This design was run with a modified .lib file in place of the original IHP SG13G2 PDK's. Gate delays, capacitances and power were changed (see the excerpt below), so these are not the results of the original IHP SG13G2. The PDK's .lef, .gds and wire RC files are unchanged.

File: config.mk
export PLATFORM = ihp-sg13g2
export DESIGN_NAME = instruction_fetch_flat
export DESIGN_NICKNAME = d
export VERILOG_FILES = /design/src/rtl/rv_core_pkg.sv /design/src/rtl/instruction_fetch_if.sv /design/src/rtl/sync_fifo.sv /design/src/rtl/instruction_fetch.sv /design/src/flat_wrapper.sv
export SDC_FILE = /design/constraint.sdc
export NUM_CORES = 1
export LEC_CHECK = 0
export BUFFER_PORTS_ARGS = -buffer_cell sg13g2_buf_2
export CAP_MARGIN = 20
export CELL_PAD_IN_SITES_DETAIL_PLACEMENT = 1
export CELL_PAD_IN_SITES_GLOBAL_PLACEMENT = 2
export CORE_ASPECT_RATIO = 1.2
export CORE_MARGIN = 20
export CORE_UTILIZATION = 42
export DETAILED_ROUTE_END_ITERATION = 6
export LIB_FILES = /design/modified/sg13g2_stdcell_typ_1p20V_25C.lib
export PLACE_DENSITY = 0.95
export REMOVE_ABC_BUFFERS = 1
export SLEW_MARGIN = 10
export SYNTH_ARGS = -nofsm -noshare
export SYNTH_HDL_FRONTEND = slang
export SYNTH_SLANG_ARGS = --single-unit
File: constraint.sdc
create_clock -name clk -period 3.2 [get_ports clk]
set_input_delay 0.32 -clock clk [delete_from_list [all_inputs] [get_ports clk]]
set_output_delay 0.32 -clock clk [all_outputs]
set_load 0.03 [all_outputs]
File: src/rtl/rv_core_pkg.sv
// Shared core types and widths for the front end.
package rv_core_pkg;

    localparam int XLEN     = 32;
    localparam int IF_DEPTH = 2;

    // One in-flight fetch: its word address and whether a flush has orphaned it.
    typedef struct packed {
        logic [XLEN-1:0] addr;
        logic            stale;
    } pend_entry_t;

endpackage

File: src/rtl/instruction_fetch_if.sv
// Fetch-stage bundle: PC handshake, instruction memory request/response, decode handoff.
interface instruction_fetch_if #(
    parameter int XLEN = rv_core_pkg::XLEN
) ();
    import rv_core_pkg::*;

    logic [XLEN-1:0] fetch_pc;
    logic            pc_hold;
    logic            flush;

    logic            imem_req_valid;
    logic            imem_req_ready;
    logic [XLEN-1:0] imem_addr;
    logic            imem_rsp_valid;
    logic [XLEN-1:0] imem_rsp_data;

    logic            inst_valid;
    logic            inst_ready;
    logic [XLEN-1:0] inst_data;
    logic [XLEN-1:0] inst_pc;

    // master = the fetch unit, slave = PC stage, memory and decode around it
    modport master (
        input  fetch_pc, flush,
        input  imem_req_ready, imem_rsp_valid, imem_rsp_data,
        input  inst_ready,
        output pc_hold, imem_req_valid, imem_addr,
        output inst_valid, inst_data, inst_pc
    );

    modport slave (
        output fetch_pc, flush,
        output imem_req_ready, imem_rsp_valid, imem_rsp_data,
        output inst_ready,
        input  pc_hold, imem_req_valid, imem_addr,
        input  inst_valid, inst_data, inst_pc
    );

endinterface

File: src/rtl/sync_fifo.sv
// Generic single-clock FIFO with synchronous clear; head word is visible combinationally.
module sync_fifo #(
    parameter  int WIDTH = 32,
    parameter  int DEPTH = 2,
    localparam int AW    = $clog2(DEPTH),
    localparam int CW    = AW + 1
) (
    input  logic             clk,
    input  logic             reset_n,
    input  logic             clr,
    input  logic             push,
    input  logic [WIDTH-1:0] wdata,
    input  logic             pop,
    output logic [WIDTH-1:0] rdata,
    output logic             full,
    output logic             empty,
    output logic [CW-1:0]    count
);

    localparam logic [CW-1:0] DEPTH_C = CW'(DEPTH);

    logic [WIDTH-1:0] mem [DEPTH];
    logic [AW-1:0]    wr_ptr;
    logic [AW-1:0]    rd_ptr;
    logic             do_push;
    logic             do_pop;

    assign full    = (count == DEPTH_C);
    assign empty   = (count == '0);
    assign do_push = push & ~full;
    assign do_pop  = pop & ~empty;
    assign rdata   = mem[rd_ptr];

    always_ff @(posedge clk or negedge reset_n) begin
        if (!reset_n) begin
            wr_ptr <= '0;
            rd_ptr <= '0;
            count  <= '0;
        end else if (clr) begin
            wr_ptr <= '0;
            rd_ptr <= '0;
            count  <= '0;
        end else begin
            if (do_push) wr_ptr <= wr_ptr + AW'(1);
            if (do_pop)  rd_ptr <= rd_ptr + AW'(1);
            count <= count + CW'(do_push) - CW'(do_pop);
        end
    end

    // Storage needs no reset; occupancy alone decides what is valid.
    always_ff @(posedge clk) begin
        if (do_push && !clr) mem[wr_ptr] <= wdata;
    end

endmodule

File: src/rtl/instruction_fetch.sv
// Credit-limited instruction fetch: tracks in-flight addresses, drops orphaned responses on flush.
module instruction_fetch
    import rv_core_pkg::*;
#(
    parameter int DEPTH = IF_DEPTH,
    parameter int XLEN  = rv_core_pkg::XLEN
) (
    input  logic                 clk,
    input  logic                 reset_n,
    instruction_fetch_if.master  bus
);

    localparam int              AW      = $clog2(DEPTH);
    localparam int              CW      = AW + 1;
    localparam logic [CW:0]     DEPTH_C = (CW + 1)'(DEPTH);

    pend_entry_t         pend_q [DEPTH];
    pend_entry_t         pend_head;
    logic [AW-1:0]       pend_wr;
    logic [AW-1:0]       pend_rd;
    logic [CW-1:0]       pend_cnt;

    logic [CW-1:0]       iq_cnt;
    logic                iq_full;
    logic                iq_empty;
    logic                iq_push;
    logic                iq_pop;
    logic [2*XLEN-1:0]   iq_wdata;
    logic [2*XLEN-1:0]   iq_rdata;

    logic [CW:0]         occ;
    logic                accept;
    logic                rsp_pop;

    // An instruction leaving to decode this cycle already frees its credit,
    // which keeps a single-cycle memory streaming at one fetch per clock.
    assign iq_pop = ~iq_empty & bus.inst_ready;
    assign occ    = {1'b0, pend_cnt} + {1'b0, iq_cnt} - {{CW{1'b0}}, iq_pop};

    assign bus.imem_req_valid = reset_n & ~bus.flush & (occ < DEPTH_C);
    assign bus.imem_addr      = bus.fetch_pc;
    assign accept             = bus.imem_req_valid & bus.imem_req_ready;
    assign bus.pc_hold        = ~accept;

    assign pend_head = pend_q[pend_rd];
    assign rsp_pop   = bus.imem_rsp_valid & (pend_cnt != '0);
    assign iq_push   = rsp_pop & ~pend_head.stale & ~bus.flush;
    assign iq_wdata  = {pend_head.addr, bus.imem_rsp_data};

    always_ff @(posedge clk or negedge reset_n) begin
        if (!reset_n) begin
            pend_wr  <= '0;
            pend_rd  <= '0;
            pend_cnt <= '0;
            for (int i = 0; i < DEPTH; i++) pend_q[i] <= '0;
        end else begin
            if (accept) begin
                pend_q[pend_wr] <= '{addr: bus.fetch_pc, stale: 1'b0};
                pend_wr         <= pend_wr + AW'(1);
            end
            if (rsp_pop) pend_rd <= pend_rd + AW'(1);
            pend_cnt <= pend_cnt + CW'(accept) - CW'(rsp_pop);
            // No request is accepted during flush, so marking every slot is safe:
            // empty slots get a fresh stale=0 when next written.
            if (bus.flush) begin
                for (int i = 0; i < DEPTH; i++) pend_q[i].stale <= 1'b1;
            end
        end
    end

    sync_fifo #(
        .WIDTH (2 * XLEN),
        .DEPTH (DEPTH)
    ) u_iq (
        .clk     (clk),
        .reset_n (reset_n),
        .clr     (bus.flush),
        .push    (iq_push),
        .wdata   (iq_wdata),
        .pop     (iq_pop),
        .rdata   (iq_rdata),
        .full    (iq_full),
        .empty   (iq_empty),
        .count   (iq_cnt)
    );

    assign bus.inst_valid = ~iq_empty;
    assign {bus.inst_pc, bus.inst_data} = iq_empty ? '0 : iq_rdata;

    a_rsp_has_pending: assert property (
        @(posedge clk) disable iff (!reset_n) bus.imem_rsp_valid |-> (pend_cnt != '0)
    );

    a_iq_no_overflow: assert property (
        @(posedge clk) disable iff (!reset_n) iq_push |-> (!iq_full || iq_pop)
    );

endmodule

File: src/flat_wrapper.sv
// flat-port wrapper written by rule: the top's interface ports become plain ports
module instruction_fetch_flat import rv_core_pkg::*;
#(
    parameter int DEPTH = IF_DEPTH,
    parameter int XLEN  = rv_core_pkg::XLEN
)
  (clk, reset_n, bus_fetch_pc, bus_flush, bus_imem_req_ready, bus_imem_rsp_valid, bus_imem_rsp_data, bus_inst_ready, bus_pc_hold, bus_imem_req_valid, bus_imem_addr, bus_inst_valid, bus_inst_data, bus_inst_pc);
  instruction_fetch_if #(.XLEN(XLEN)) bus_i ();
  input  logic clk;
  input  logic reset_n;
  input wire logic [$bits(bus_i.fetch_pc)-1:0] bus_fetch_pc;
  input wire logic [$bits(bus_i.flush)-1:0] bus_flush;
  input wire logic [$bits(bus_i.imem_req_ready)-1:0] bus_imem_req_ready;
  input wire logic [$bits(bus_i.imem_rsp_valid)-1:0] bus_imem_rsp_valid;
  input wire logic [$bits(bus_i.imem_rsp_data)-1:0] bus_imem_rsp_data;
  input wire logic [$bits(bus_i.inst_ready)-1:0] bus_inst_ready;
  output wire logic [$bits(bus_i.pc_hold)-1:0] bus_pc_hold;
  output wire logic [$bits(bus_i.imem_req_valid)-1:0] bus_imem_req_valid;
  output wire logic [$bits(bus_i.imem_addr)-1:0] bus_imem_addr;
  output wire logic [$bits(bus_i.inst_valid)-1:0] bus_inst_valid;
  output wire logic [$bits(bus_i.inst_data)-1:0] bus_inst_data;
  output wire logic [$bits(bus_i.inst_pc)-1:0] bus_inst_pc;
  assign bus_i.fetch_pc = bus_fetch_pc;
  assign bus_i.flush = bus_flush;
  assign bus_i.imem_req_ready = bus_imem_req_ready;
  assign bus_i.imem_rsp_valid = bus_imem_rsp_valid;
  assign bus_i.imem_rsp_data = bus_imem_rsp_data;
  assign bus_i.inst_ready = bus_inst_ready;
  assign bus_pc_hold = bus_i.pc_hold;
  assign bus_imem_req_valid = bus_i.imem_req_valid;
  assign bus_imem_addr = bus_i.imem_addr;
  assign bus_inst_valid = bus_i.inst_valid;
  assign bus_inst_data = bus_i.inst_data;
  assign bus_inst_pc = bus_i.inst_pc;
  instruction_fetch #(.DEPTH(DEPTH), .XLEN(XLEN)) u_core (.clk(clk), .reset_n(reset_n), .bus(bus_i));
endmodule
File: ihp-sg13g2_excerpts/config.mk
# Excerpt of ihp-sg13g2/config.mk
# A value set with ?= is a default, which the design's own settings replace.
export DONT_USE_CELLS += \
sg13g2_lgcp_1 \
sg13g2_sighold \
sg13g2_slgcp_1 \
sg13g2_dfrbp_2
export IO_PLACER_V ?= Metal2
export IO_PLACER_H ?= Metal3
export CORE_MARGIN ?= 17.5
export PLACE_DENSITY ?= 0.65
export MIN_ROUTING_LAYER    ?= Metal2
export MAX_ROUTING_LAYER    ?= Metal5
File: ihp-sg13g2_excerpts/tech.lef
# Excerpt of ihp-sg13g2/lef/sg13g2_tech.lef
LAYER Metal2
  TYPE ROUTING ;
  DIRECTION VERTICAL ;
  PITCH 0.48 ;
  WIDTH 0.20 ;
END Metal2
LAYER Metal3
  TYPE ROUTING ;
  DIRECTION HORIZONTAL ;
  PITCH 0.42 ;
  WIDTH 0.20 ;
END Metal3
LAYER Metal4
  TYPE ROUTING ;
  DIRECTION VERTICAL ;
  PITCH 0.48 ;
  WIDTH 0.20 ;
END Metal4
LAYER Metal5
  TYPE ROUTING ;
  DIRECTION HORIZONTAL ;
  PITCH 0.42 ;
  WIDTH 0.20 ;
END Metal5
# Excerpt of ihp-sg13g2/lef/sg13g2_stdcell.lef
SITE CoreSite
  CLASS CORE ;
  SIZE 0.48 BY 3.78 ;
END CoreSite
File: ihp-sg13g2_excerpts/setRC.tcl
# Excerpt of ihp-sg13g2/setRC.tcl
# Resistance in kohm and capacitance in pF, per um of wire. Final timing uses extracted values instead.
set_layer_rc -layer Metal2 -resistance 2.53519E-03 -capacitance 1.69121E-04
set_layer_rc -layer Metal3 -resistance 1.54329E-03 -capacitance 1.82832E-04
set_layer_rc -layer Metal4 -resistance 6.31424E-04 -capacitance 1.66454E-04
set_layer_rc -layer Metal5 -resistance 6.84051E-04 -capacitance 8.57431E-05
set_wire_rc -signal -resistance 2.07259E-03 -capacitance 1.73072E-04
set_wire_rc -clock -resistance 2.48603E-03 -capacitance 1.44812E-04
File: ihp-sg13g2_excerpts/modified/cells.lib
/* modified .lib: these are not the original PDK's values */
/* An excerpt, not the whole library; the values are the modified ones that the flow read. It holds,
   for a selection of cell families, the type with the most total area after synthesis of the first
   run. Some cells of the worst setup path after layout of the first run are included. Delay tables
   are given for some arcs of that path, cut to the rows and columns near its slews and loads.
   Further tables are examples, with their first few index points only. Other cells, attributes and
   tables are omitted. */
/* /design/modified/sg13g2_stdcell_typ_1p20V_25C.lib (modified) */
library (sg13g2_stdcell_typ_1p20V_25C) {
  delay_model : table_lookup;
  capacitive_load_unit (1,pf);
  leakage_power_unit : "1pW";
  time_unit : "1ns";
  voltage_unit : "1V";
  input_threshold_pct_fall : 50;
  input_threshold_pct_rise : 50;
  nom_voltage : 1.2;
  output_threshold_pct_fall : 50;
  output_threshold_pct_rise : 50;
  slew_lower_threshold_pct_fall : 20;
  slew_lower_threshold_pct_rise : 20;
  slew_upper_threshold_pct_fall : 80;
  slew_upper_threshold_pct_rise : 80;
  power_lut_template (POWER_7x7ds1) {
    variable_1 : input_transition_time;
    variable_2 : total_output_net_capacitance;
  }
  lu_table_template (TIMING_DELAY_7x7ds1) {
    variable_1 : input_net_transition;
    variable_2 : total_output_net_capacitance;
  }
  power_lut_template (passive_POWER_7x1ds1) {
    variable_1 : input_transition_time;
  }
  cell (sg13g2_a21oi_1) {
    area : 9.072;
    cell_leakage_power : 87.0025;
    pin (Y) {
      direction : "output";
      function : "!((A1*A2)+B1)";
      max_capacitance : 0.3;
      timing () {
        related_pin : "A1";
        timing_sense : negative_unate;
        timing_type : combinational;
        cell_rise (TIMING_DELAY_7x7ds1) {
          index_1 ("0.0186, 0.0966, 0.174");
          index_2 ("0.001, 0.0234");
          values ( \
            "0.0422192, 0.160833", \
            "0.065383, 0.190046", \
            "0.0780629, 0.214607" \
          );
        }
      }
      internal_power () {
        related_pin : "B1";
        rise_power (POWER_7x7ds1) {
          index_1 ("0.0186, 0.0966");
          index_2 ("0.001, 0.0234");
          values ( \
            "0.00216068, 0.00259179", \
            "0.00210341, 0.00235201" \
          );
        }
      }
    }
    pin (A1) {
      direction : "input";
      capacitance : 0.00286322;
    }
    pin (A2) {
      direction : "input";
      capacitance : 0.00289702;
    }
    pin (B1) {
      direction : "input";
      capacitance : 0.00273438;
    }
  }
  cell (sg13g2_and2_1) {
    area : 9.072;
    cell_leakage_power : 122.473;
    pin (X) {
      direction : "output";
      function : "(A*B)";
      max_capacitance : 0.3;
      timing () {
        related_pin : "A";
        timing_sense : positive_unate;
        timing_type : combinational;
        cell_rise (TIMING_DELAY_7x7ds1) {
          index_1 ("0.0186, 0.0966");
          index_2 ("0.001, 0.0234, 0.039");
          values ( \
            "0.0563529, 0.11482, 0.151967", \
            "0.0837141, 0.143008, 0.180091" \
          );
        }
      }
    }
    pin (A) {
      direction : "input";
      capacitance : 0.00233916;
    }
    pin (B) {
      direction : "input";
      capacitance : 0.00233323;
    }
  }
  cell (sg13g2_buf_1) {
    area : 7.2576;
    cell_leakage_power : 93.7694;
    pin (X) {
      direction : "output";
      function : "A";
      max_capacitance : 0.3;
      timing () {
        related_pin : "A";
        timing_sense : positive_unate;
        timing_type : combinational;
        cell_rise (TIMING_DELAY_7x7ds1) {
          index_1 ("0.0186, 0.0966, 0.174, 0.3294");
          index_2 ("0.001, 0.0234, 0.039, 0.0648");
          values ( \
            "0.0501979, 0.116468, 0.16048, 0.233127", \
            "0.083804, 0.15072, 0.194804, 0.267337", \
            "0.104826, 0.172487, 0.216486, 0.289142", \
            "0.134237, 0.204731, 0.248648, 0.320975" \
          );
        }
      }
    }
    pin (A) {
      direction : "input";
      capacitance : 0.00196915;
    }
  }
  cell (sg13g2_buf_2) {
    area : 9.072;
    pin (X) {
      direction : "output";
      function : "A";
      max_capacitance : 0.6;
      timing () {
        related_pin : "A";
        timing_sense : positive_unate;
        timing_type : combinational;
        cell_rise (TIMING_DELAY_7x7ds1) {
          index_1 ("0.0186, 0.0966");
          index_2 ("0.001, 0.0468");
          values ( \
            "0.056629, 0.127464", \
            "0.0944435, 0.16637" \
          );
        }
      }
    }
    pin (A) {
      direction : "input";
      capacitance : 0.00227876;
    }
  }
  cell (sg13g2_dfrbpq_1) {
    area : 48.9888;
    cell_leakage_power : 357.361;
    pin (Q) {
      direction : "output";
      function : "IQ";
      max_capacitance : 0.3;
      timing () {
        related_pin : "CLK";
        timing_sense : non_unate;
        timing_type : rising_edge;
        cell_rise (TIMING_DELAY_7x7ds1) {
          index_1 ("0.0186, 0.0966, 0.174");
          index_2 ("0.001, 0.0234, 0.039");
          values ( \
            "0.129739, 0.183891, 0.219844", \
            "0.160923, 0.215553, 0.251601", \
            "0.182228, 0.236757, 0.272797" \
          );
        }
      }
    }
    pin (CLK) {
      direction : "input";
      capacitance : 0.0026035;
      internal_power () {
        rise_power (passive_POWER_7x1ds1) {
          index_1 ("0.0186, 0.0966, 0.174");
          values ( \
            "0.00994212, 0.00959445, 0.00961821" \
          );
        }
      }
    }
    pin (D) {
      direction : "input";
      capacitance : 0.00133444;
    }
    pin (RESET_B) {
      direction : "input";
      capacitance : 0.00478146;
    }
    ff (IQ,IQN) {
      clear : "RESET_B'";
      clocked_on : "CLK";
      next_state : "D";
    }
  }
  cell (sg13g2_inv_1) {
    area : 5.4432;
    cell_leakage_power : 54.1828;
    pin (Y) {
      direction : "output";
      function : "!(A)";
      max_capacitance : 0.3;
      timing () {
        related_pin : "A";
        timing_sense : negative_unate;
        timing_type : combinational;
        cell_rise (TIMING_DELAY_7x7ds1) {
          index_1 ("0.0186, 0.0966");
          index_2 ("0.001, 0.0234");
          values ( \
            "0.0199478, 0.08235", \
            "0.0386384, 0.123558" \
          );
        }
      }
    }
    pin (A) {
      direction : "input";
      capacitance : 0.00318287;
    }
  }
  cell (sg13g2_mux2_1) {
    area : 18.144;
    cell_leakage_power : 160.12;
    pin (X) {
      direction : "output";
      function : "(!S*A0)+(S*A1)";
      max_capacitance : 0.3;
      timing () {
        related_pin : "A0";
        timing_sense : positive_unate;
        timing_type : combinational;
        cell_rise (TIMING_DELAY_7x7ds1) {
          index_1 ("0.0186, 0.0966, 0.174");
          index_2 ("0.001, 0.0234, 0.039");
          values ( \
            "0.074652, 0.141382, 0.183326", \
            "0.108209, 0.175254, 0.217289", \
            "0.131045, 0.198933, 0.241104" \
          );
        }
      }
      internal_power () {
        related_pin : "S";
        rise_power (POWER_7x7ds1) {
          index_1 ("0.0186, 0.0966, 0.174");
          index_2 ("0.001, 0.0234");
          values ( \
            "0.0130705, 0.0136186", \
            "0.012939, 0.0134593", \
            "0.0128941, 0.0133124" \
          );
        }
      }
    }
    pin (A0) {
      direction : "input";
      capacitance : 0.00342008;
    }
    pin (A1) {
      direction : "input";
      capacitance : 0.00354807;
    }
    pin (S) {
      direction : "input";
      capacitance : 0.00621188;
    }
  }
  cell (sg13g2_nand2_1) {
    area : 7.2576;
    cell_leakage_power : 50.3723;
    pin (Y) {
      direction : "output";
      function : "!(A*B)";
      max_capacitance : 0.3;
      timing () {
        related_pin : "A";
        timing_sense : negative_unate;
        timing_type : combinational;
        cell_fall (TIMING_DELAY_7x7ds1) {
          index_1 ("0.0186, 0.0966, 0.174");
          index_2 ("0.001, 0.0234, 0.039");
          values ( \
            "0.022612, 0.0931065, 0.140912", \
            "0.0396984, 0.124199, 0.172633", \
            "0.0493295, 0.150898, 0.202643" \
          );
        }
      }
    }
    pin (A) {
      direction : "input";
      capacitance : 0.00265506;
    }
    pin (B) {
      direction : "input";
      capacitance : 0.00273987;
    }
  }
  cell (sg13g2_nor2b_1) {
    area : 9.072;
    cell_leakage_power : 110.719;
    pin (Y) {
      direction : "output";
      function : "!(A+!B_N)";
      max_capacitance : 0.3;
      timing () {
        related_pin : "A";
        timing_sense : negative_unate;
        timing_type : combinational;
        cell_rise (TIMING_DELAY_7x7ds1) {
          index_1 ("0.0186, 0.0966");
          index_2 ("0.001, 0.0234");
          values ( \
            "0.0261383, 0.124385", \
            "0.043108, 0.150486" \
          );
        }
      }
    }
    pin (A) {
      direction : "input";
      capacitance : 0.00295271;
    }
    pin (B_N) {
      direction : "input";
      capacitance : 0.00228859;
    }
  }
  cell (sg13g2_o21ai_1) {
    area : 9.072;
    cell_leakage_power : 108.91;
    pin (Y) {
      direction : "output";
      function : "!((A1+A2)*B1)";
      max_capacitance : 0.3;
      timing () {
        related_pin : "A1";
        timing_sense : negative_unate;
        timing_type : combinational;
        cell_rise (TIMING_DELAY_7x7ds1) {
          index_1 ("0.0186, 0.0966");
          index_2 ("0.001, 0.0234");
          values ( \
            "0.0401049, 0.134176", \
            "0.057209, 0.153619" \
          );
        }
      }
    }
    pin (A1) {
      direction : "input";
      capacitance : 0.00357384;
    }
    pin (A2) {
      direction : "input";
      capacitance : 0.00354104;
    }
    pin (B1) {
      direction : "input";
      capacitance : 0.00340221;
    }
  }
  cell (sg13g2_or2_1) {
    area : 9.072;
    cell_leakage_power : 81.5754;
    pin (X) {
      direction : "output";
      function : "(A+B)";
      max_capacitance : 0.3;
      timing () {
        related_pin : "A";
        timing_sense : positive_unate;
        timing_type : combinational;
        cell_rise (TIMING_DELAY_7x7ds1) {
          index_1 ("0.0186, 0.0966");
          index_2 ("0.001, 0.0234, 0.039");
          values ( \
            "0.0400204, 0.0868621, 0.1177", \
            "0.0664066, 0.11362, 0.144495" \
          );
        }
      }
    }
    pin (A) {
      direction : "input";
      capacitance : 0.00291312;
    }
    pin (B) {
      direction : "input";
      capacitance : 0.0027106;
    }
  }
  cell (sg13g2_tiehi) {
    area : 7.2576;
    cell_leakage_power : 45.8722;
    pin (L_HI) {
      direction : "output";
      function : "1";
    }
  }
  cell (sg13g2_xnor2_1) {
    area : 14.5152;
    cell_leakage_power : 218.139;
    pin (Y) {
      direction : "output";
      function : "!(A^B)";
      max_capacitance : 0.3;
      timing () {
        related_pin : "A";
        timing_sense : non_unate;
        timing_type : combinational;
        cell_rise (TIMING_DELAY_7x7ds1) {
          index_1 ("0.0186, 0.0966");
          index_2 ("0.001, 0.0234");
          values ( \
            "0.0402531, 0.137947", \
            "0.060634, 0.161751" \
          );
        }
      }
    }
    pin (A) {
      direction : "input";
      capacitance : 0.0047223;
    }
    pin (B) {
      direction : "input";
      capacitance : 0.00427418;
    }
  }
}
The following results are with the modified .lib, not the original.
* Cells and area after synthesis of the first run, for the excerpt's cell types
** Cells by type
- dfrbpq_1 :: number 202, area of all instances 9895.7 um^2
- mux2_1 :: number 130, area of all instances 2358.7 um^2
- a21oi_1 :: number 122, area of all instances 1106.8 um^2
- nand2_1 :: number 102, area of all instances 740.3 um^2
- buf_1 :: number 64, area of all instances 464.5 um^2
- nor2b_1 :: number 39, area of all instances 353.8 um^2
- o21ai_1 :: number 38, area of all instances 344.7 um^2
- xnor2_1 :: number 6, area of all instances 87.1 um^2
- and2_1 :: number 3, area of all instances 27.2 um^2
- buf_2 :: number 3, area of all instances 27.2 um^2
- inv_1 :: number 2, area of all instances 10.9 um^2
- or2_1 :: number 1, area of all instances 9.1 um^2
- tiehi :: number 1, area of all instances 7.3 um^2
- other types (12) :: number 153, area of all instances 1903.3 um^2
- total :: number 866, area of all instances 17336.6 um^2

* Cell delays on the worst setup path of the routed design of the first run
Extracted parasitics: loads include the wires, and delays are computed at the effective capacitance, not at the whole load.
** Start of the path
- Path type :: register to output
- Launch clock arrival :: 0.2850 ns
** Arc by arc
- dfrbpq_1 :: timing arc CLK to Q, edge in and out rise to rise, input wire delay 0.0000 ns, slew at the input 0.0255 ns, fanout 5, output load 0.0228 pF, cell delay 0.1850 ns, arrival at the output 0.4700 ns
- buf_1 :: timing arc A to X, edge in and out rise to rise, input wire delay 0.0000 ns, slew at the input 0.0822 ns, fanout 8, output load 0.0465 pF, cell delay 0.2082 ns, arrival at the output 0.6782 ns
- buf_1 :: timing arc A to X, edge in and out rise to rise, input wire delay 0.0022 ns, slew at the input 0.1961 ns, fanout 6, output load 0.0264 pF, cell delay 0.1853 ns, arrival at the output 0.8658 ns
- buf_1 :: timing arc A to X, edge in and out rise to rise, input wire delay 0.0005 ns, slew at the input 0.1158 ns, fanout 7, output load 0.0227 pF, cell delay 0.1538 ns, arrival at the output 1.0200 ns
- buf_1 :: timing arc A to X, edge in and out rise to rise, input wire delay 0.0004 ns, slew at the input 0.1009 ns, fanout 8, output load 0.0287 pF, cell delay 0.1667 ns, arrival at the output 1.1871 ns
- buf_1 :: timing arc A to X, edge in and out rise to rise, input wire delay 0.0004 ns, slew at the input 0.1244 ns, fanout 6, output load 0.0253 pF, cell delay 0.1638 ns, arrival at the output 1.3513 ns
- nand2_1 :: timing arc A to Y, edge in and out rise to fall, input wire delay 0.0003 ns, slew at the input 0.1108 ns, fanout 1, output load 0.0039 pF, cell delay 0.0527 ns, arrival at the output 1.4043 ns
- a21oi_1 :: timing arc A1 to Y, edge in and out fall to rise, input wire delay 0.0000 ns, slew at the input 0.0373 ns, fanout 1, output load 0.0064 pF, cell delay 0.0766 ns, arrival at the output 1.4809 ns
- buf_2 :: timing arc A to X, edge in and out rise to rise, input wire delay 0.0001 ns, slew at the input 0.0840 ns, fanout 1, output load 0.0324 pF, cell delay 0.1372 ns, arrival at the output 1.6182 ns
** End of the path
- Arrival :: 1.6186 ns
- Required time :: 2.8800 ns
- Path slack :: 1.2614 ns

The following results are with the modified .lib, not the original.
==> metrics.md, run 1 <==
| Metric | Value |
|---|---|
| Status | `finished clean` |
| Clock Tree Buf Depth | `3` |
| Synth area leaders | `sg13g2_dfrbpq_1 57%, sg13g2_mux2_1 14%, sg13g2_a21oi_1 6.4%, sg13g2_nand2_1 4.3%, sg13g2_nand2b_1 3.5%` |
| Depth of the worst register-to-register path | `7` |
| Fill count | `between 2000 and 3000` |
| Clock-pin slew on the worst setup and hold paths | `approximately 30 ps` |
| Pins over their fanout limit | `0` |
| Final setup skew | `4.971 ps` |
| Post-CTS Setup Repair Bufs | `0` |
| Post-synthesis cell type with the largest combined area | `sg13g2_dfrbpq_1` |
| Number of warnings reported in the yosys synthesis log | `1` |
| Placeable core area | `roughly 41000 um^2` |
| Maximum number of pins on one net before global-route repair | `9` |
| Horizontal die dimension | `between 200 and 250 um` |
| Well-Tap Cells | `0` |
| Number of rows created at floorplan | `58` |
| Clock period minus final worst setup slack | `around 1900 ps` |
| Share of cells above drive strength 1 | `0.1777` |
| Number of resized instances in the post-cts repair step | `0` |
| LEAKAGE | `between 900 and 1000 nW` |
| Netlist Area Pre-Place | `~17000 um^2` |
| Initial Utilization | `0.4268` |
| HPWL Detailed | `between 20000 and 30000 um` |
| Gr ovfl total | `0` |
| Wire length of the first global-routing pass | `around 49000 um` |
| RR Endpoint | `u_core.u_iq.mem[0][3]` |
| Post-synthesis to final-layout area growth | `19.06%` |
| Critical Path Sink Type | `output port` |
| Gr usage total | `0.07015` |
| Pre-Repair DR Iteration Count | `4` |
| Number of flip-flops and latches in the synthesized netlist | `between 200 and 250` |
| Maximum clock rate | `~520 MHz` |
| Routed via count divided by cell count | `5.433` |
| Initial DRC count | `204` |
| DIE AREA | `59200 um^2` |
| Worst supply voltage drop on vdd | `~5.2 mV` |
| Number of distinct library cells after synthesis | `25` |
| Number of sinks driven by the clock tree | `roughly 200` |
| Overall Power | `7.961 mW` |
| Actual transition at the worst max-transition pin | `~380 ps` |
| TritonCTS clock tree | `done` |
| Number of instances in the synthesized netlist | `approximately 870` |
| Path type of the worst min-delay path | `in -> reg` |
| Area occupied by registers | `a little under 10000 um^2` |
| Number of pins exceeding their max-slew limit in the final report | `0` |
| Hold-fix buffers, CTS | `0` |
| Unrepaired setup endpoints after global routing | `no` |
| H-tree depth | `2` |
| Post-route ant nets | `0` |
| Wire length per cell after detailed routing | `around 27 um` |
| Pwr dens | `between 300 and 400 nW/um^2` |
| Die H | `between 200 and 300 um` |
| Remaining DRCs | `0` |
| Number of setup violations in the final report | `0` |
| TritonCTS Buffers | `31` |
| Total count of hold-check failures in the final report | `0` |
| Via count of the first global-routing pass | `around 7400` |
| Final setup TNS | `0 ps` |
| ANT cells | `0` |
| Crit path arrival time | `about 1600 ps` |
| Capture point of the worst path | `bus_inst_data[20]` |
| Part of the cycle the worst path needs | `0.6058` |
| Worst Path Class, Setup | `reg -> out` |
| Vias after detailed routing | `6482` |
| Tightest slew margin relative to the limit | `0.8502` |
| Antenna violations before repair | `0` |
| Global placement routability congestion | `about 0.53` |
| Number of input and output port buffers inserted | `168` |
| Combined area of the multi-input logic cells | `6142 um^2` |
| Register-to-Register Setup Slack | `1360 ps` |
| Worst endpoint required time | `2880 ps` |
| Peak fanout along the critical path | `8` |
| Proportion of synthesized chip area in sequential cells | `0.5708` |
| Clock Latency Late Sink | `roughly 290 ps` |
| Fraction of synthesized cell area taken by the top area cell type | `0.5708` |
| Crit start category | `flop` |
| Total detailed-routing wirelength | `approximately 32000 um` |
| I/O pins | `169` |
| Synthesized area per cell | `around 20 um^2` |
| Count of maximum capacitance violations | `0` |
| First element of the critical path | `u_core.u_iq.rd_ptr` |
| Root buffer cell | `sg13g2_buf_8` |
| Net count, final | `about 1300` |
| Reg2reg start | `u_core.pend_rd` |
-- worst min path at each step --
stage,to,cells after the start,startpoint,slack (ps)
after floorplan,u_core.u_iq.mem[1][44],2,u_core.u_iq.mem[1][44],200
after global placement,u_core.u_iq.mem[1][37],2,u_core.u_iq.mem[1][37],210
after detailed placement,u_core.u_iq.mem[1][63],2,u_core.u_iq.mem[1][63],210
after CTS,u_core.u_iq.mem[0][18],2,bus_imem_rsp_data[18],190
after global routing,u_core.u_iq.wr_ptr,2,bus_flush,190
final,u_core.u_iq.rd_ptr,2,bus_flush,210
-- state kept, by name (all words and copies together), names as in the netlist --
name / cells
u_core.u_iq.count: 2
u_core.pend_rd: 1
u_core.u_iq.rd_ptr: 1
u_core.pend_wr: 1
u_core.pend_cnt: 2
u_core.u_iq.wr_ptr: 1
u_core.pend_q: 66
u_core.u_iq.mem: 128
-- through the flow --
| step | area, um^2 | instances | hold WS, ps | setup WS, ps | util |
|---|---|---|---|---|---|
| 3_5_place_dp | 19210 | 1159 | 210.7 | 1271 | 0.4728 |
| 6_report | 20640 | 1193 | 211.6 | 1261 | 0.5081 |
| 3_3_place_gp | 19210 | 1159 | 207.9 | 1351 | 0.4728 |
| 5_1_grt | 20640 | 1193 | 188.6 | 1075 | 0.5081 |
| 4_1_cts | 20640 | 1193 | 194.0 | 1205 | 0.5081 |
| 2_1_floorplan | 16980 | 894 | 201.7 | -148.8 | - |
-- worst max-delay path, cell delays in order (launching register included) --
cell and delay (ps):
sg13g2_dfrbpq_1 190, sg13g2_buf_1 210, sg13g2_buf_1 190, sg13g2_buf_1 150, sg13g2_buf_1 170, sg13g2_buf_1 160, sg13g2_nand2_1 50, sg13g2_a21oi_1 80
sg13g2_buf_2 140
-- cells by family after synthesis --
| logic type | after synthesis | synth area share |
|---|---|---|
| flops | 202 | 0.5708 |
| mux | 130 | 0.1361 |
| buf+inv | 101 | 0.07452 |
| other cells | 1 | 0.0004186 |
| simple gates | 253 | 0.1191 |
| xor+xnor | 7 | 0.005861 |
| compound gates | 172 | 0.09325 |
-- layout by cell type, fill, tap and decap left out, drive strengths merged, types with 6 or more instances in the layout --
cell type | netlist | final
a21oi | 130 | 130
buf | 99 | 299
dfrbpq | 202 | 202
mux2 | 130 | 130
nand2 | 102 | 102
nand2b | 66 | 66
nor2 | 37 | 37
nor2b | 39 | 39
o21ai | 38 | 38
tiehi | 1 | 128
xnor2 | 6 | 6
-- synthesized netlist by cell type --
cell type / n
sg13g2_nor4_2: 1
sg13g2_nand4_1: 3
sg13g2_and3_1: 1
sg13g2_a21oi_2: 8
sg13g2_xor2_1: 1
sg13g2_tiehi: 1
sg13g2_nor2_1: 37
sg13g2_dfrbpq_1: 202
sg13g2_mux2_1: 130
sg13g2_inv_1: 2
sg13g2_buf_16: 7
sg13g2_nand2_1: 102
sg13g2_or2_1: 1
sg13g2_a21o_1: 3
sg13g2_buf_2: 3
sg13g2_buf_4: 13
sg13g2_nand2b_1: 66
sg13g2_nor2b_1: 39
sg13g2_buf_8: 12
sg13g2_and2_1: 3
sg13g2_a21oi_1: 122
sg13g2_a22oi_1: 1
sg13g2_o21ai_1: 38
sg13g2_buf_1: 64
sg13g2_xnor2_1: 6
-- area by class of cell --
class / count / area share
Clock buffer: 34 / 0.06944
Inverter: 2 / 0.0005274
Sequential cell: 202 / 0.4794
Tie cell: 128 / 0.04501
Timing Repair Buffer: 265 / 0.1080
Multi-Input combinational cell: 562 / 0.2976
-- power breakdown --
group | switching [mW] | internal, mW
Combinational | 0.481 | 0.679
Sequential | 0.246 | 3.94
Clock | 0.682 | 1.94
-- layer usage --
layer,track usage,wire [um],up-vias
Metal3,0.1142,14260,29
Metal4,0,207,0
Metal5,0,0,-
Metal1,-,-,3568
Metal2,0.1726,17340,2885
Note: power is estimated with default switching activity, not from simulation.
==> inputs of run 2 (changes only) <==
--- a/config.mk
+++ b/config.mk
@@ -11,10 +11,10 @@
 export CELL_PAD_IN_SITES_GLOBAL_PLACEMENT = 2
 export CORE_ASPECT_RATIO = 1.2
 export CORE_MARGIN = 20
-export CORE_UTILIZATION = 42
+export CORE_UTILIZATION = 39
 export DETAILED_ROUTE_END_ITERATION = 6
 export LIB_FILES = /design/modified/sg13g2_stdcell_typ_1p20V_25C.lib
-export PLACE_DENSITY = 0.95
+export PLACE_DENSITY = 0.92
 export REMOVE_ABC_BUFFERS = 1
 export SLEW_MARGIN = 10
 export SYNTH_ARGS = -nofsm -noshare
==> constraint.sdc (replaced) <==
create_clock -name clk -period 1.95 [get_ports clk]
set_input_delay 0.195 -clock clk [delete_from_list [all_inputs] [get_ports clk]]
set_output_delay 0.195 -clock clk [all_outputs]
set_load 0.03 [all_outputs]
The following results are with the modified .lib, not the original.
==> run 2 against run 1 <==
Net effect: clock-buffer cell count unchanged; hold slack worse by 130 ps; first-iteration DRC count down 2.5%; sequential cell count unchanged; critical endpoint is now bus_inst_data[13].
==> metrics.md, run 2 (same netlist as run 1, synthesis figures left out) <==
| Metric | Value |
|---|---|
| Largest reg by FF count | `u_core.u_iq.mem` |
| DR WL Metal4 | `between 50 and 60 um` |
| Crit path arrival time | `approximately 1400 ps` |
| Number of input and output port buffers inserted | `between 150 and 200` |
| Register share of total power | `0.524` |
| Via count of the first global-routing pass | `7398` |
| Antenna violations before repair | `0` |
| Global placement routability congestion | `approximately 0.53` |
| Pre-Repair DR Iteration Count | `4` |
| Final instance area | `roughly 21000 um^2` |
| HPWL Detailed | `26400 um` |
| LEAKAGE | `1136 nW` |
| Die H | `~270 um` |
| Depth of the worst register-to-register path | `8` |
| Hold-fix buffers, CTS | `0` |
| Wire length per cell after detailed routing | `27.70 um` |
| Cell seen most often among critical-path stages | `sg13g2_buf_1` |
| Largest registers ranked by flip-flop count | `u_core.u_iq.mem: 128 flops, u_core.pend_q: 66 flops` |
| Vias after detailed routing | `around 6500` |
| Internal power | `10.75 mW` |
| Final setup TNS | `0 ps` |
| Max FFs per register | `~130` |
| Most frequent cells in the layout | `202 x sg13g2_dfrbpq_1, 175 x sg13g2_buf_2, 130 x sg13g2_mux2_1` |
| Final Instance Count excl. Fillers | `approximately 1200` |
| Horizontal die dimension | `about 230 um` |
| Worst endpoint required time | `1750 ps` |
| Post-route ant nets | `0` |
| Maximum number of pins on one net before global-route repair | `9` |
| Clock-pin slew on the worst setup and hold paths | `30 ps` |
| TritonCTS Buffers | `31` |
| Detailed-routing wirelength on Metal2 | `between 15000 and 20000 um` |
| Worst Setup Slack, final | `roughly 310 ps` |
| Worst supply voltage drop on vdd | `around 15 mV` |
| Clock period minus final worst setup slack | `between 1500 and 2000 ps` |
| Part of the cycle the worst path needs | `0.8392` |
| Worst slack on hold paths | `78.67 ps` |
| Number of resized instances in the post-cts repair step | `0` |
| Number of sinks driven by the clock tree | `~200` |
| Tightest slew margin relative to the limit | `0.8637` |
| Maximum clock rate | `between 600 and 700 MHz` |
| Worst-case setup slack after placement | `391.3 ps` |
| Longest individual stage delay on the worst path | `~280 ps` |
| Final setup skew | `between 5 and 6 ps` |
| Post-synthesis to final-layout area growth | `19.50%` |
| TritonCTS clock tree | `done` |
| H-tree depth | `2` |
| Pins over their fanout limit | `0` |
| Status | `finished clean` |
| Pwr dens | `631.8 nW/um^2` |
| Metal3 Wirelength | `roughly 15000 um` |
| Logic pwr share | `0.148` |
| Initial DRC count | `between 150 and 200` |
| Placeable core area | `roughly 44000 um^2` |
| DIE AREA | `62990 um^2` |
| Crit path buffers/inverters | `3` |
| Cells along the critical path | `nor2_1, buf_1, buf_1, a21oi_1, buf_2` |
| Share of cells above drive strength 1 | `0.1814` |
| Most common library cell in the layout ignoring fill and taps | `sg13g2_dfrbpq_1` |
| Critical Path Sink Type | `output port` |
| Routed via count divided by cell count | `5.435` |
| Total detailed-routing wirelength | `~33000 um` |
| Number of instances in the placed design | `1168` |
| Worst Path Class, Setup | `reg -> out` |
| Crit start category | `flop` |
| I/O pins | `169` |
| Peak fanout along the critical path | `8` |
| Net switching fraction of the power | `0.1782` |
| Clock Tree Buf Depth | `3` |
| Area of placed instances | `a little under 20000 um^2` |
| Remaining DRCs | `0` |
| Path type of the worst min-delay path | `in -> reg` |
| Number of setup violations in the final report | `0` |
| Post-CTS Setup Repair Bufs | `0` |
| Root buffer cell | `sg13g2_buf_8` |
| ANT cells | `0` |
| Clock power share | `0.329` |
| P_sw | `2.333 mW` |
| Wire length of the first global-routing pass | `approximately 52000 um` |
| Critical path depth | `5` |
| Number of pins exceeding their max-slew limit in the final report | `0` |
| Total count of hold-check failures in the final report | `0` |
| Number of rows created at floorplan | `60` |
| Count of maximum capacitance violations | `0` |
| Clock Latency Late Sink | `290 ps` |
| Actual transition at the worst max-transition pin | `roughly 340 ps` |
| Initial Utilization | `0.3981` |
| Gr ovfl total | `0` |
| Gr usage total | `0.06961` |
| Slowest library cell on the worst path | `sg13g2_nor2_1` |
| Net count, final | `between 1000 and 1500` |
| Unrepaired setup endpoints after global routing | `no` |
| Well-Tap Cells | `0` |
| Min-Delay Path Depth | `2` |
| Cell class contributing the biggest share of worst-path delay | `buffers and inverters` |
run 2: per-layer routing:
metal | GRT usage | vias up | share of wire
Metal1 | - | 3589 | -
Metal2 | 0.1730 | 2933 | 0.56
Metal3 | 0.1121 | 11 | 0.44
Metal4 | 0 | 0 | 0.0017
Metal5 | 0 | - | 0
run 2: final cells by class:
type	instances	area [um^2]
Sequential cell	202	9896
Tie cell	128	929.0
Timing Repair Buffer	274	2306
Multi-Input combinational cell	562	6142
Inverter	2	10.89
Fill cell	2863	22830
Clock buffer	34	1433
run 2: power groups by stage:
stage / Clock [mW] / Sequential, mW / Combinational [mW]
after floorplan: 0 / 6.83 / 1.39
after global placement: 0 / 6.88 / 1.86
after detailed placement: 0 / 6.92 / 1.94
after CTS: 4.36 / 6.88 / 1.96
after global routing: 4.50 / 6.95 / 2.14
final: 4.30 / 6.86 / 1.93
run 2: worst paths after layout:
check                                          to  slack [ps]                   start
max in group asynchronous       u_core.pend_q[14]        1070                 reset_n
min                          u_core.u_iq.count[0]          80               bus_flush
max                             bus_inst_data[13]         310    u_core.u_iq.count[0]
max reg2reg                u_core.u_iq.mem[0][34]         460          u_core.pend_rd
min in group asynchronous       u_core.pend_q[52]         110                 reset_n
min reg2reg                u_core.u_iq.mem[1][38]         210  u_core.u_iq.mem[1][38]
run 2: metrics by stage:
stage	power, mW	util
6_report	13.09	0.4758
5_1_grt	13.59	0.4758
4_1_cts	13.20	0.4758
3_5_place_dp	8.851	0.4428
3_3_place_gp	8.739	0.4428
2_1_floorplan	8.222	-
==> inputs of run 3 (changes only) <==
--- a/config.mk
+++ b/config.mk
@@ -5,16 +5,17 @@
 export SDC_FILE = /design/constraint.sdc
 export NUM_CORES = 1
 export LEC_CHECK = 0
+export ABC_AREA = 1
 export BUFFER_PORTS_ARGS = -buffer_cell sg13g2_buf_2
 export CAP_MARGIN = 20
 export CELL_PAD_IN_SITES_DETAIL_PLACEMENT = 1
 export CELL_PAD_IN_SITES_GLOBAL_PLACEMENT = 2
 export CORE_ASPECT_RATIO = 1.2
 export CORE_MARGIN = 20
-export CORE_UTILIZATION = 39
+export CORE_UTILIZATION = 34
 export DETAILED_ROUTE_END_ITERATION = 6
 export LIB_FILES = /design/modified/sg13g2_stdcell_typ_1p20V_25C.lib
-export PLACE_DENSITY = 0.92
+export PLACE_DENSITY = 0.88
 export REMOVE_ABC_BUFFERS = 1
 export SLEW_MARGIN = 10
 export SYNTH_ARGS = -nofsm -noshare
==> constraint.sdc (replaced) <==
create_clock -name clk -period 1.33 [get_ports clk]
set_input_delay 0.133 -clock clk [delete_from_list [all_inputs] [get_ports clk]]
set_output_delay 0.133 -clock clk [all_outputs]
set_load 0.03 [all_outputs]
The following results are with the modified .lib, not the original.
==> run 3 against run 2 <==
Net effect: synthesized cell count up 13%; clock-buffer cell count unchanged; sequential cell count unchanged.
==> metrics.md, run 3 <==
| Metric | Value |
|---|---|
| Maximum clock rate | `~800 MHz` |
| Number of pins exceeding their max-slew limit in the final report | `0` |
| Tightest slew margin relative to the limit | `0.8886` |
| HPWL Detailed | `roughly 30000 um` |
| Min-Delay Path Depth | `3` |
| Largest reg by FF count | `u_core.u_iq.mem` |
| Critical Path Sink Type | `output port` |
| Count of maximum capacitance violations | `0` |
| Proportion of synthesized chip area in sequential cells | `0.5690` |
| Number of setup violations in the final report | `0` |
| Well-Tap Cells | `0` |
| Pins over their fanout limit | `0` |
| P_sw | `around 6.5 mW` |
| Via count of the first global-routing pass | `8591` |
| Post-synthesis to final-layout area growth | `33.01%` |
| Clock Latency Late Sink | `around 290 ps` |
| Final setup TNS | `0 ps` |
| Longest individual stage delay on the worst path | `~170 ps` |
| Combined area of the multi-input logic cells | `6116 um^2` |
| Mux cell area share after synthesis | `0.1002` |
| Simple logic cell fraction of the synthesized area | `0.1352` |
| Worst supply voltage drop on vdd | `between 15 and 20 mV` |
| Total detailed-routing wirelength | `39530 um` |
| Most frequent cells in the layout | `207 x sg13g2_nand2_1, 200 x sg13g2_dfrbpq_1, 187 x sg13g2_buf_2` |
| Netlist Area Pre-Place | `between 15000 and 20000 um^2` |
| Status | `finished clean` |
| TritonCTS Buffers | `31` |
| Internal power | `~18 mW` |
| Net count, final | `1498` |
| Gr ovfl total | `0` |
| Wire length per cell after detailed routing | `between 20 and 30 um` |
| Pre-Repair DR Iteration Count | `4` |
| Cell class contributing the biggest share of worst-path delay | `buffers and inverters` |
| Post-synth top flop | `sg13g2_dfrbpq_1` |
| Die H | `between 200 and 300 um` |
| RR Endpoint | `u_core.pend_q[41]` |
| Worst endpoint required time | `between 1000 and 1500 ps` |
| Wire length of the first global-routing pass | `slightly below 60000 um` |
| Number of input and output port buffers inserted | `approximately 170` |
| Initial DRC count | `303` |
| Routed via count divided by cell count | `roughly 5.5` |
| Final setup skew | `around 7.2 ps` |
| Cells along the critical path | `o21ai_1, buf_2, xnor2_1, nand2_2, xnor2_1, nor2b_1, nor2_2, buf_4, buf_4` |
| Area share of xor/xnor cells in the synthesized design | `0.005842` |
| Min-Delay Endpoint | `u_core.pend_q[61]` |
| Clock power share | `0.258` |
| Number of instances in the placed design | `between 1000 and 1500` |
| Number of rows created at floorplan | `64` |
| Horizontal die dimension | `roughly 250 um` |
| Antenna violations before repair | `0` |
| Initial Utilization | `0.3491` |
| Area occupied by registers | `9899 um^2` |
| Crit start category | `flop` |
| ANT cells | `0` |
| Crit path arrival time | `1150 ps` |
| I/O pins | `about 170` |
| Number of warnings reported in the yosys synthesis log | `1` |
| Actual transition at the worst max-transition pin | `279.2 ps` |
| Remaining DRCs | `0` |
| Final Instance Count excl. Fillers | `between 1000 and 1500` |
| Synth area leaders | `sg13g2_dfrbpq_1 57%, sg13g2_mux2_1 10%, sg13g2_nand2_1 8.7%, sg13g2_o21ai_1 7.1%, sg13g2_nand4_1 4.0%` |
| Compound-gate portion of the synthesized area | `0.1054` |
| Fraction of synthesized cell area taken by the top area cell type | `0.5690` |
| Clock Tree Buf Depth | `3` |
| Startpoint of the lowest-slack hold path | `bus_fetch_pc[27]` |
| Worst Path Class, Setup | `reg -> out` |
| Synth top cells by count | `209 x sg13g2_nand2_1, 202 x sg13g2_dfrbpq_1, 136 x sg13g2_o21ai_1` |
| Part of the cycle the worst path needs | `0.9675` |
| Maximum number of pins on one net before global-route repair | `9` |
| Fill count | `between 3000 and 4000` |
| Register-to-Register Setup Slack | `around 50 ps` |
| Number of sinks driven by the clock tree | `202` |
| Number of flip-flops and latches in the synthesized netlist | `between 200 and 250` |
| Peak fanout along the critical path | `7` |
| Max FFs per register | `128` |
| Post-synthesis cell type with the largest combined area | `sg13g2_dfrbpq_1` |
| Placeable core area | `49820 um^2` |
| Largest registers ranked by flip-flop count | `u_core.u_iq.mem: 128 flops, u_core.pend_q: 66 flops` |
| Synthesized area per cell | `between 15 and 20 um^2` |
| Crit path buffers/inverters | `3` |
| Clock period minus final worst setup slack | `roughly 1300 ps` |
| Path type of the worst min-delay path | `in -> reg` |
| TritonCTS clock tree | `done` |
| Net switching fraction of the power | `0.2626` |
| H-tree depth | `2` |
| Register share of total power | `0.412` |
| Share of cells above drive strength 1 | `0.2036` |
| Vias after detailed routing | `about 8000` |
| Logic pwr share | `0.329` |
| Most used standard cell by instance count after synthesis | `sg13g2_nand2_1` |
| Dominant combinational cell family by area after synthesis | `simple AND/OR/NAND/NOR gates` |
| Reg2reg start | `u_core.u_iq.count[0]` |
| Root buffer cell | `sg13g2_buf_8` |
| Pwr dens | `roughly 1100 nW/um^2` |
| Number of distinct library cells after synthesis | `18` |
| Post-route ant nets | `0` |
| Global placement routability congestion | `approximately 0.54` |
| LEAKAGE | `between 1000 and 1500 nW` |
| Most common library cell in the layout ignoring fill and taps | `sg13g2_nand2_1` |
| Slowest library cell on the worst path | `sg13g2_dfrbpq_2` |
| Unrepaired setup endpoints after global routing | `yes` |
| Number of instances in the synthesized netlist | `980` |
| Total count of hold-check failures in the final report | `0` |
| Clock-pin slew on the worst setup and hold paths | `approximately 30 ps` |
| DIE AREA | `slightly above 70000 um^2` |
| Depth of the worst register-to-register path | `13` |
| Gr usage total | `0.07128` |
-- run 3: cells by family after synthesis --
logic type             Yosys count
other                            1
AND/OR/NAND/NOR                289
AO/OA/AOI/OAI                  202
multiplexers                    96
buffers and inverters          183
XOR/XNOR                         7
flip-flops                     202
-- run 3: metal layers --
layer | global-route usage | routed length [um]
Metal2 | 0.1775 | 21800
Metal3 | 0.1148 | 17490
Metal4 | 0 | 238
Metal5 | 0 | 0
-- run 3: what timing repair did --
item,in CTS,in global routing
gates resized for setup,22,94
pin swaps,2,3
hold buffers,58,4
setup buffers,9,10
hold endpoints to repair,75,4
setup endpoints to repair,57,129
-- run 3: tightest hold or removal path, delay by kind of cell --
family	cells	cell delay, ps
simple gates	2	70
buf+inv	1	80
-- run 3: through the flow --
stage	hold slack (ps)	total power [mW]	area (um^2)	setup slack [ps]	util
after global placement	215.7	16.93	19940	120.3	0.4004
after detailed placement	219.5	17.13	19940	100.9	0.4004
final	16.10	24.63	23130	43.25	0.4643
after floorplan	202.4	14.30	17250	-1762	-
after CTS	0.7538	23.93	22500	0.6621	0.4517
after global routing	1.148	25.77	23130	-51.61	0.4643
-- run 3: worst max path at each step --
stage,cells past startpoint,endpoint,from,slack [ps]
after floorplan,5,u_core.u_iq.mem[1][0],u_core.pend_rd,-1760
after global placement,7,bus_inst_data[9],u_core.u_iq.count[0],120
after detailed placement,11,u_core.pend_q[8],u_core.u_iq.count[1],100
after CTS,7,bus_inst_data[4],u_core.u_iq.rd_ptr,0.7
after global routing,9,bus_imem_req_valid,u_core.u_iq.count[0],-50
final,9,bus_imem_req_valid,u_core.u_iq.count[0],40
-- run 3: area by class of cell --
cell class              instances  share of cell area
inverters                      73             0.01726
tie cells                     128             0.04016
clock buffers                  34             0.06197
repair buffers                398              0.1882
flip-flops and latches        202              0.4280
multi-input cells             594              0.2644
-- run 3: power by group through the flow --
stage	combinational, mW	sequential (mW)	clock, mW
after global routing	8.87	10.3	6.61
final	8.12	10.2	6.36
after floorplan	4.11	10.2	0
after global placement	6.78	10.1	0
after CTS	7.34	10.2	6.42
after detailed placement	6.91	10.2	0
